## src/rtl/vend_controller.sv

```systemverilog
`default_nettype none
// vend_controller: coin-operated vending FSM with credit, dispense, refund and timeout.
// Revision 1.0
module vend_controller #(
    parameter int PRICE0          = 5,
    parameter int PRICE1          = 8,
    parameter int PRICE2          = 10,
    parameter int PRICE3          = 15,
    parameter int MAX_CREDIT      = 30,
    parameter int DISPENSE_CYCLES = 3,
    parameter int TIMEOUT         = 100
) (
    input  logic       clock,
    input  logic       reset_n,
    input  logic       coin_valid,
    input  logic [3:0] coin_value,
    input  logic [1:0] select,
    input  logic       buy,
    input  logic       cancel,
    output logic       money_mode,
    output logic [7:0] credit,
    output logic       coin_reject,
    output logic       error,
    output logic       dispense,
    output logic [1:0] dispense_id,
    output logic       change_valid,
    output logic [7:0] change_value,
    output logic       busy
);

    localparam int TW = $clog2(TIMEOUT + 1);
    localparam int DW = $clog2(DISPENSE_CYCLES + 1);
    localparam logic [8:0]    MAX9      = 9'(MAX_CREDIT);
    localparam logic [TW-1:0] TOUT_LAST = TW'(TIMEOUT - 1);
    localparam logic [DW-1:0] DISP_LAST = DW'(DISPENSE_CYCLES - 1);

    typedef enum logic [2:0] {
        IDLE     = 3'd0,
        COLLECT  = 3'd1,
        VEND     = 3'd2,
        DISPENSE = 3'd3,
        REFUND   = 3'd4
    } state_t;

    state_t        state, state_d;
    logic [7:0]    credit_d, change_value_d;
    logic [1:0]    sel, sel_d, dispense_id_d;
    logic [TW-1:0] tcnt, tcnt_d;
    logic [DW-1:0] dcnt, dcnt_d;
    logic          reject_d, error_d, change_valid_d;
    logic          money_mode_d, busy_d, dispense_d;
    logic [8:0]    sum;
    logic [7:0]    price;

    always_comb begin
        case (sel)
            2'd0:    price = 8'(PRICE0);
            2'd1:    price = 8'(PRICE1);
            2'd2:    price = 8'(PRICE2);
            default: price = 8'(PRICE3);
        endcase
    end

    assign sum = {1'b0, credit} + {5'b0, coin_value};

    always_comb begin
        state_d        = state;
        credit_d       = credit;
        sel_d          = sel;
        tcnt_d         = tcnt;
        dcnt_d         = dcnt;
        reject_d       = 1'b0;
        error_d        = 1'b0;
        change_value_d = change_value;

        case (state)
            IDLE: begin
                if (coin_valid && coin_value != 4'd0) begin
                    if (sum > MAX9) begin
                        reject_d = 1'b1;
                    end else begin
                        credit_d = sum[7:0];
                        state_d  = COLLECT;
                        tcnt_d   = '0;
                    end
                end
                if (buy) error_d = 1'b1;
            end
            COLLECT: begin
                // A coin arriving with buy/cancel loses to the request and is bounced.
                if (cancel) begin
                    state_d  = REFUND;
                    reject_d = coin_valid;
                end else if (buy) begin
                    sel_d    = select;
                    state_d  = VEND;
                    reject_d = coin_valid;
                end else if (coin_valid) begin
                    tcnt_d = '0;
                    if (sum > MAX9) reject_d = 1'b1;
                    else            credit_d = sum[7:0];
                end else if (tcnt == TOUT_LAST) begin
                    state_d = REFUND;
                end else begin
                    tcnt_d = tcnt + TW'(1);
                end
            end
            VEND: begin
                reject_d = coin_valid;
                if (credit >= price) begin
                    credit_d = credit - price;
                    state_d  = DISPENSE;
                    dcnt_d   = '0;
                end else begin
                    error_d = 1'b1;
                    state_d = COLLECT;
                    tcnt_d  = '0;
                end
            end
            DISPENSE: begin
                reject_d = coin_valid;
                if (dcnt == DISP_LAST) state_d = (credit != 8'd0) ? REFUND : IDLE;
                else                   dcnt_d  = dcnt + DW'(1);
            end
            REFUND: begin
                reject_d = coin_valid;
                credit_d = 8'd0;
                state_d  = IDLE;
            end
            default: state_d = IDLE;
        endcase

        // Outputs are decoded from the next state so they line up with it once registered.
        change_valid_d = (state_d == REFUND);
        if (change_valid_d) change_value_d = credit_d;
        money_mode_d  = (state_d == IDLE) || (state_d == COLLECT);
        busy_d        = !money_mode_d;
        dispense_d    = (state_d == DISPENSE);
        dispense_id_d = dispense_d ? sel_d : 2'd0;
    end

    always_ff @(posedge clock or negedge reset_n) begin
        if (!reset_n) begin
            state        <= IDLE;
            credit       <= 8'd0;
            sel          <= 2'd0;
            tcnt         <= '0;
            dcnt         <= '0;
            money_mode   <= 1'b1;
            coin_reject  <= 1'b0;
            error        <= 1'b0;
            dispense     <= 1'b0;
            dispense_id  <= 2'd0;
            change_valid <= 1'b0;
            change_value <= 8'd0;
            busy         <= 1'b0;
        end else begin
            state        <= state_d;
            credit       <= credit_d;
            sel          <= sel_d;
            tcnt         <= tcnt_d;
            dcnt         <= dcnt_d;
            money_mode   <= money_mode_d;
            coin_reject  <= reject_d;
            error        <= error_d;
            dispense     <= dispense_d;
            dispense_id  <= dispense_id_d;
            change_valid <= change_valid_d;
            change_value <= change_value_d;
            busy         <= busy_d;
        end
    end

endmodule
`default_nettype wire

```

## config.mk

```make
export PLATFORM = ihp-sg13g2
export DESIGN_NAME = vend_controller
export DESIGN_NICKNAME = d
export VERILOG_FILES = /design/src/rtl/vend_controller.sv
export SDC_FILE = /design/constraint.sdc
export NUM_CORES = 1
export LEC_CHECK = 0
export BUFFER_PORTS_ARGS = -buffer_cell sg13g2_buf_2
export CAP_MARGIN = 30
export CORE_MARGIN = 20
export CORE_UTILIZATION = 50
export DETAILED_ROUTE_END_ITERATION = 10
export PLACE_DENSITY = 0.72
export SYNTH_ARGS = -nofsm -noshare
export SYNTH_HDL_FRONTEND = slang
export SYNTH_SLANG_ARGS = --single-unit
```

## constraint.sdc

```tcl
create_clock -name clock -period 1.4 [get_ports clock]
set_clock_uncertainty 0.1 [all_clocks]
set_input_delay 0.07 -clock clock [delete_from_list [all_inputs] [get_ports clock]]
set_output_delay 0.07 -clock clock [all_outputs]
set_load 0.02 [all_outputs]
```

Yosys cells after proc, flatten, opt, wreduce, memory -nomap -nowiden
Cells that the tools add are included.
{"block": "totals", "ff_bits": 38, "inputBits": 11, "out_inout_bits": 24, "elab_cells": 93}
{"block": "op_classes", "n_addsub": 4, "order_cmp": 2, "eq_ne": 19, "muxes": 42, "n_reduce_logical": 13}
{"cell": "$mux W7", "n": 7}
{"cell": "$mux W8", "n": 6}
{"cell": "$pmux W8 S4", "n": 1}
{"cell": "$mux W3", "n": 8}
{"cell": "$pmux W7 S3", "n": 1}
{"cell": "$mux W2", "n": 7}
{"cell": "$ne A2 B2 Y1 const B", "n": 7}
{"cell": "$pmux W3 S4", "n": 1}
{"cell": "$pmux W4 S3", "n": 1}
{"cell": "$add A8 B4 Y9", "n": 1}
{"cell": "$eq A3 B2 Y1 const B", "n": 3}
{"cell": "$gt A9 B5 Y1 const B", "n": 1}
{"cell": "$ge A8 B8 Y1", "n": 1}
{"cell": "$reduce_bool A8 Y1", "n": 1}
{"cell": "$sub A8 B8 Y8", "n": 1}
{"cell": "$add A7 B1 Y7 const B", "n": 1}
{"cell": "$eq A7 B7 Y1 const B", "n": 1}
{"cell": "$mux W1", "n": 7}
{"cell": "$reduce_and A7 Y1", "n": 1}
{"cell": "$eq A3 B1 Y1 const B", "n": 2}
{"cell": "$eq A3 B3 Y1 const B", "n": 2}
{"cell": "$logic_not A3 Y1", "n": 2}
{"cell": "$eq A2 B2 Y1 const B", "n": 2}
{"cell": "$pmux W2 S2", "n": 1}
{"cell": "other kinds (14)", "n": 14}

Depth between registers and ports, before layout
Gate-level depths: netlist (run 1).
{"block": "logic_depth", "depth_word": 9, "ltp_mapped": 8, "depth_no_buf": 7}

Worst setup path before layout (run 1)
OpenSTA, ideal clock, no wires.
{"block": "synth_path", "path_kind": "register to register", "startpoint": "register credit[1]", "endpoint": "register change_value[1]", "setup_ns": 0.128, "t_arrival_ns": 1.091, "required_ns": 1.172, "slack_ns": 0.081, "stages_incl_launch_ff": 9, "path_buffers": 2, "period_less_slack_ns": 1.319, "path_cell_list": "dfrbpq_1 buf_4 nor2_1 nor3_1 nor4_2 buf_4 a221oi_1 o21ai_1 a22oi_1"}
{"block": "synth_between", "elab_chain_cells": 7, "word_cells_on_any_way": 19, "classes_between": "add/sub: 2; order compare: 2; eq/ne: 1; mux: 13; reduce/logical: 1"}
{"item": "start, declared", "line": "21", "text": "output logic [7:0] credit,"}
{"item": "start signal, assigned", "line": "159", "text": "credit <= credit_d;"}
{"item": "$add A8 B4 Y9", "line": "64", "text": "assign sum = {1'b0, credit} + {5'b0, coin_value};"}
{"item": "$gt A9 B5 Y1", "line": "79, 100"}
{"item": "$mux W8", "line": "79, 100"}
{"item": "$mux W8", "line": "98", "text": "end else if (coin_valid) begin"}
{"item": "$mux W8", "line": "94", "text": "end else if (buy) begin"}
{"item": "$mux W8", "line": "91", "text": "if (cancel) begin"}
{"item": "$pmux W8 S4", "line": "76", "text": "case (state)"}
{"item": "end signal, assigned", "line": "169", "text": "change_value <= change_value_d;"}
{"item": "end, declared", "line": "27", "text": "output logic [7:0] change_value,"}
Parallel ways exist; a longest one is shown, timed or not.
A chain may end at the register's enable or synchronous reset.

Final worst setup path (run 1)
{"block": "layout_path", "startpoint": "register credit[2]", "endpoint": "register change_value[3]"}
The elaborated chain is that of the path after synthesis.

==> impl_metrics.csv, run 1 <==
group,metric,value,unit
outcome,status,"finished clean",
finish,area_growth,25.0,%
finish,post-route-cell-area,5050,µm²
clocking,ctsLongestPathBuffers,2,
grt,grt_first_pass_wirelength,13300,µm
die,start_util,52.0,%
finish,final_common_cell,"buf_1",
setup_path,cp.arrival,1.39,ns
power,p_clk_share,10.0,%
power,max-vdd-ir-drop,5.90,mV
setup_path,end_kind,"register",
route,vias,2229,
sta,tightest_slew,0.283,ns
logic_synthesis,ys_types,33,
finish,drive_gt1_share,21.2,%
setup_path,required,1.42,ns
route,viasPerCell,6.06,
clocking,numCtsBuffers,9,
grt,grt-ovfl-total,0,
die,ios,35,
logic_synthesis,syn_nets,277,
grt,grt_start_max_net_pins,9,
power,internal-power,0.00317,W
power,p_leak,196,nW
logic_synthesis,synth-seq-area-share,44.9,%
route,drt_wl_total,8720,µm
die,die_y,130,µm
die,die_x,130,µm
die,core_region_area,7760,µm²
placement,finalWeightedCongestion,0.498,
power,power_frac_comb,45.7,%
setup_path,crit_fanout,7,
sta,slew_viol_final,0,
finish,mostFrequentLayoutCells,"51 x buf_1, 38 x buf_2, 32 x dfrbpq_1",
setup_path,rrSetupSlack,0.02,ns
sta,period_share,98.4,%
die,dieArea,16900,µm²
power,p_switching,0.00167,W
clocking,clock-sinks,37,
power,swShare,34.5,%
route,dr.pass1.iters,4,
job,maxCapViolCount,0,
logic_synthesis,ys_warn_count,1,
sta,rsz0062_at_grt,"true",
logic_synthesis,syn-cell-area,4040,µm²
finish,nets,378,
route,drt_iter0_markers,108,
placement,io_buffer_count,34,
sta,fanout_violations,0,
die,taps,0,
sta,setup_viol,0,
sta,slew_headroom,88.7,%
route,wire_per_inst,23.7,µm
sta,timing.hold.ws,0.0793,ns
route,antenna_left,0,
finish,num_antenna_cells,0,
finish,multi_input_area,2090,µm²
power,p_seq_share,44.3,%
clocking,clkLatencyLatePin,0.23,ns
logic_synthesis,syn_inst,266,
die,rows,23,
grt,grtUsageTotal,6.97,%
clocking,htree_levels,3,
setup_path,worstSetupStartpointType,"register",
sta,period_needed,1.38,ns
hold_path,min_path_type,"input port to register",
grt,antenna_found_initial,0,
sta,hold_violations,0,
clocking,cts_root_buf,"buf_4",
logic_synthesis,synth_flop_cell,"dfrbpq_1",
logic_synthesis,postSynthAreaPerCell,15.2,µm²
clocking,cts_tree,"done",
finish,final-seq-area,1820,µm²
placement,hpwl,6600,µm
placement,dpl_cell_area,4620,µm²
setup_path,worst-setup-path-type,"register to register",
sta,fin_tns_setup,0,ns
power,cellPowerDensity,959,nW/µm²
sta,fmax,726,MHz
logic_synthesis,synth-seq-cells,37,
route,drc,0,
clocking,clk_transition_reported_paths,0.04,ns
grt,grt_pass1_vias,2190,
finish,num-fill-cells,417,
[final timing paths]
| path | startpoint | end | depth (start not counted) |
|---|---|---|---|
| setup / recovery | credit[2] | change_value[3] | 7 |
| hold / removal | cancel | change_valid | 5 |
| setup reg to reg | credit[2] | change_value[3] | 7 |
| hold reg to reg | change_value[1] | change_value[1] | 2 |
| max in group asynchronous | reset_n | credit[2] | 3 |
| min in group asynchronous | reset_n | tcnt[1] | 2 |
[cell families after synthesis]
| kind of cell | share of synthesized area, % |
|---|---|
| DFF | 44.9 |
| xor gates and xnor gates | 1.80 |
| AOI/OAI and AO/OA | 17.0 |
| and+or+nand+nor | 27.2 |
| buffers and inverters | 5.08 |
| muxes | 4.05 |
[power by group through the flow]
stage / Clock [W] / Sequential, W / Combinational, W
after floorplan: 0 / 0.00220 / 0.00125
after global placement: 0 / 0.00212 / 0.00198
after detailed placement: 0 / 0.00213 / 0.00201
after CTS: 0.000498 / 0.00212 / 0.00203
after global routing: 0.000536 / 0.00217 / 0.00243
final: 0.000482 / 0.00214 / 0.00221
[stage by stage]
stage / total power, W / utilization, % / setup WS [ns] / instances
after floorplan: 0.00345 / - / 0.0810 / 266
after global placement: 0.00411 / 59.5 / 0.0688 / 341
after detailed placement: 0.00414 / 59.5 / 0.00796 / 341
after CTS: 0.00464 / 62.5 / 0.0206 / 358
after global routing: 0.00514 / 65.0 / -0.0329 / 368
final: 0.00484 / 65.0 / 0.0222 / 368
[what timing repair did]
item / 4_1_cts / 5_1_grt
setup endpoints to repair: 1 / 20
setup buffers: 0 / 10
hold endpoints to repair: 7 / 0
gates resized for setup: 1 / 23
hold buffers: 5 / 0
pin swaps: 0 / 14
[worst max-delay path, cell delays in order (launching register included)]
cell	delay, ns
dfrbpq_2	0.22
buf_1	0.09
buf_1	0.08
nor4_1	0.22
a21oi_1	0.14
a21oi_2	0.13
buf_2	0.14
mux2_1	0.16
[cell type report]
type,instances,area share [%]
Timing Repair Buffer,99,17.8
Inverter,17,1.87
Clock inverter,3,0.324
Clock buffer,9,2.59
Sequential cell,37,36.1
Multi-Input combinational cell,203,41.4
[registers in the layout, summed over array words and instances, names as in the netlist]
signal,flops
busy,1
money_mode,1
dcnt,2
credit,8
state,2
sel,2
coin_reject,1
change_valid,1
error,1
change_value,8
tcnt,7
dispense,1
dispense_id,2
[cells in the mapped netlist (4+ instances only)]
library cell	count	area, µm²
a21oi_1	33	299
a221oi_1	5	72.6
a22oi_1	6	65.1
and2_1	8	72.6
and3_1	4	50.8
buf_2	4	36.3
dfrbpq_1	37	1810
inv_1	16	87.1
mux2_1	9	163
nand2_1	18	131
nand2b_1	8	72.6
nand3_1	13	118
nand3b_1	4	50.8
nor2_1	26	189
nor2b_1	10	90.7
nor3_1	11	99.8
o21ai_1	20	181
or2_1	4	36.3
xnor2_1	5	72.6
[per-layer routing]
layer | routed length (µm) | GRT usage, % | up-vias | share of wire (%)
Metal3 | 3720 | 10.8 | 79 | 43
Metal1 | - | - | 1169 | -
Metal5 | 0 | 0 | - | 0
Metal2 | 4460 | 17.9 | 981 | 51
Metal4 | 541 | 0.166 | 0 | 6.2
No activity file was read; power rests on OpenSTA's default activity.
==> run 2, diff against run 1 <==
--- a/config.mk
+++ b/config.mk
@@ -5,12 +5,13 @@
 export SDC_FILE = /design/constraint.sdc
 export NUM_CORES = 1
 export LEC_CHECK = 0
+export ABC_AREA = 1
 export BUFFER_PORTS_ARGS = -buffer_cell sg13g2_buf_2
 export CAP_MARGIN = 30
 export CORE_MARGIN = 20
 export CORE_UTILIZATION = 50
 export DETAILED_ROUTE_END_ITERATION = 10
-export PLACE_DENSITY = 0.72
+export PLACE_DENSITY = 0.73
 export SYNTH_ARGS = -nofsm -noshare
 export SYNTH_HDL_FRONTEND = slang
 export SYNTH_SLANG_ARGS = --single-unit
==> run 2 against run 1 <==
The run now ends with setup timing unresolved. Worst setup slack got worse by 0.13 ns. Clock power increased by 9.1%. Sequential power about the same. Combinational power increased by 43%. Critical path depth increased by 8. Via count about the same. Core utilization increased by 6.6 points. Non-clock buffer count increased by 24. Critical endpoint is now tcnt[1]. Highest routed layer is now Metal5.
==> impl_metrics.csv, run 2 <==
group,metric,value,unit
outcome,status,"complete, but fails checks",
outcome,violations,"setup timing",
grt,grt_start_max_net_pins,9,
finish,area_growth,34.2,%
sta,fmax,663,MHz
power,internal-power,0.00365,W
die,start_util,53.4,%
power,p_switching,0.00219,W
logic_synthesis,synth_flop_cell,"dfrbpq_1",
hold_path,hold_depth,4,
grt,grtUsageTotal,7.35,%
sta,fin_tns_setup,-1.36,ns
finish,num-fill-cells,372,
logic_synthesis,postSynthAreaPerCell,13.5,µm²
clocking,ctsLongestPathBuffers,2,
power,swShare,37.6,%
route,antenna_left,0,
die,die_x,128,µm
finish,drive_gt1_share,23.4,%
route,dr.pass1.iters,4,
setup_path,cp_top_family,"simple AND/OR/NAND/NOR gates",
finish,biggestRegsByFlops,"change_value (8), credit (8), tcnt (7)",
sta,timing.hold.ws,0.00677,ns
power,p_seq_share,36.8,%
power,power_frac_comb,54.2,%
finish,final_core_util,71.6,%
die,die_y,128,µm
finish,nets,433,
sta,fin_ws,-0.108,ns
finish,num_antenna_cells,0,
logic_synthesis,syn-cell-area,3900,µm²
setup_path,end_kind,"register",
logic_synthesis,synth.most_common_cell,"nand2_1",
placement,hpwl,6520,µm
power,p_leak,158,nW
hold_path,hp-start,"select[1]",
die,rows,22,
grt,antenna_found_initial,0,
sta,period_needed,1.51,ns
logic_synthesis,synthTopCellsByCount,"54 x nand2_1, 46 x nor2_1, 37 x dfrbpq_1, 35 x inv_1, 17 x o21ai_1",
finish,final_common_cell,"buf_1",
setup_path,reg2reg_from,"credit[0]",
setup_path,required,1.40,ns
setup_path,slowest_delay,0.21,ns
setup_path,crit_start,"credit[0]",
logic_synthesis,yosysTopAreaCellShare,46.5,%
sta,hold_violations,0,
sta,rsz0062_at_grt,"true",
logic_synthesis,synthTopCellsByArea,"dfrbpq_1 46%, nand2_1 10%, nor2_1 8.6%",
logic_synthesis,synth_largest_area_cell,"dfrbpq_1",
clocking,htree_levels,3,
route,drc,0,
power,p_clk_share,9.0,%
setup_path,worstSetupStartpointType,"register",
route,viasPerCell,5.22,
setup_path,crit_fanout,6,
route,wire_per_inst,19.8,µm
finish,post-route-cell-area,5230,µm²
sta,period_share,108,%
finish,final-seq-area,1820,µm²
placement,finalWeightedCongestion,0.492,
die,taps,0,
logic_synthesis,synth-seq-cells,37,
die,core_region_area,7300,µm²
die,ios,35,
job,maxCapViolCount,0,
grt,grt_pass1_vias,2329,
die,dieArea,16500,µm²
setup_path,cp.arrival,1.51,ns
hold_path,hold_path_end,"sel[1]",
logic_synthesis,ys_types,24,
setup_path,cpMaxStageDelayCell,"dfrbpq_2",
logic_synthesis,synth-seq-area-share,46.5,%
placement,io_buffer_count,34,
finish,post_layout_nonfiller_instances,427,
clocking,clk_transition_reported_paths,0.04,ns
clocking,cts_tree,"done",
finish,multi_input_area,1980,µm²
clocking,numCtsBuffers,9,
sta,slew_headroom,88.7,%
route,vias,2231,
route,drt_iter0_markers,96,
setup_path,path_depth,15,
setup_path,critPathBufInv,3,
sta,slew_viol_final,0,
setup_path,cp_cell_sequence,"buf_2 > xnor2_1 > nor2_1 > a21oi_1 > nand2_2 > nand2_2 > nand2_1 > inv_1 > nor2_2 > nor2_2 > nand2_2 > buf_1 > nor2b_2 > nor2_2 > nor3_2",
setup_path,r2r_cells,15,
grt,grt_first_pass_wirelength,13400,µm
setup_path,rrSetupSlack,-0.11,ns
sta,tightest_slew,0.282,ns
finish,mostFrequentLayoutCells,"78 x buf_1, 45 x nand2_1, 41 x buf_2",
logic_synthesis,syn_nets,300,
hold_path,min_path_type,"input port to register",
sta,setup_viol,24,
placement,dp_cells,389,
route,drt_wl_total,8440,µm
placement,dpl_cell_area,4700,µm²
logic_synthesis,syn_inst,289,
setup_path,r2r-end,"tcnt[1]",
logic_synthesis,ys_warn_count,1,
clocking,clkLatencyLatePin,0.23,ns
setup_path,worst-setup-path-type,"register to register",
grt,grt-ovfl-total,0,
power,max-vdd-ir-drop,14.1,mV
power,cellPowerDensity,1120,nW/µm²
clocking,clock-sinks,37,
clocking,cts_root_buf,"buf_4",
sta,fanout_violations,0,
-- run 2: cell types whose count changed after synthesis, sizes merged, moves of 8 or more --
cell,delta
inv,+20
mux2,-8
a21oi,-20
nand2,+47
and2,-8
nor2,+19
buf,-8
-- run 2: cell type report --
type	count	area share (%)
inverter	37	4.13
multi-input combinational	214	37.9
timing repair buffer	123	19.9
sequential	37	34.7
clock inverter	3	0.312
clock buffer	13	3.05
-- run 2: repair_timing --
action,in CTS,in global routing
setup buffers,11,9
pin swaps,6,8
resized for setup,11,20
endpoints found under the setup margin,24,34
hold endpoints to repair,3,2
hold buffers,3,1
-- run 2: worst max-delay path by stage --
stage	slack, ns	to
6_report	-0.11	tcnt[1]
3_5_place_dp	-0.15	change_value[1]
3_3_place_gp	-0.11	change_value[1]
5_1_grt	-0.26	busy
4_1_cts	-0.09	tcnt[1]
2_1_floorplan	-0.06	tcnt[2]
-- run 2: tightest hold or removal path, delay by kind of cell --
kind	cells	cell delay [ns]
AOI/OAI and AO/OA	1	0.08
buffers and inverters	2	0.09
and+or+nand+nor	1	0.06
-- run 2: cell families after synthesis --
logic type | count (synthesis) | share of synthesized area, %
buffers and inverters | 38 | 5.54
AO/OA/AOI/OAI | 34 | 8.05
XOR/XNOR | 9 | 3.35
multiplexers | 1 | 0.465
flip-flops | 37 | 46.5
AND/OR/NAND/NOR | 170 | 36.1
-- run 2: power groups by stage --
stage	registers, W	logic, W	clock network [W]
3_3_place_gp	0.00216	0.00268	0
3_5_place_dp	0.00217	0.00271	0
2_1_floorplan	0.00231	0.00148	0
5_1_grt	0.00218	0.00349	0.000578
6_report	0.00215	0.00316	0.000526
4_1_cts	0.00216	0.00291	0.000539
-- run 2: through the flow --
step | power, W | worst slack [ns]
final | 0.00584 | -0.108
after global routing | 0.00625 | -0.258
after CTS | 0.00560 | -0.0929
after detailed placement | 0.00488 | -0.155
after global placement | 0.00484 | -0.106
after floorplan | 0.00379 | -0.0598
-- run 2: per-layer routing --
layer / routed length [µm] / global-route usage (%) / share of wire [%] / vias up
Metal4: 157 / 0 / 1.9 / 2
Metal2: 4430 / 17.5 / 52 / 972
Metal3: 3830 / 12.5 / 45 / 36
Metal5: 30 / 0 / 0.36 / -
Metal1: - / - / - / 1221
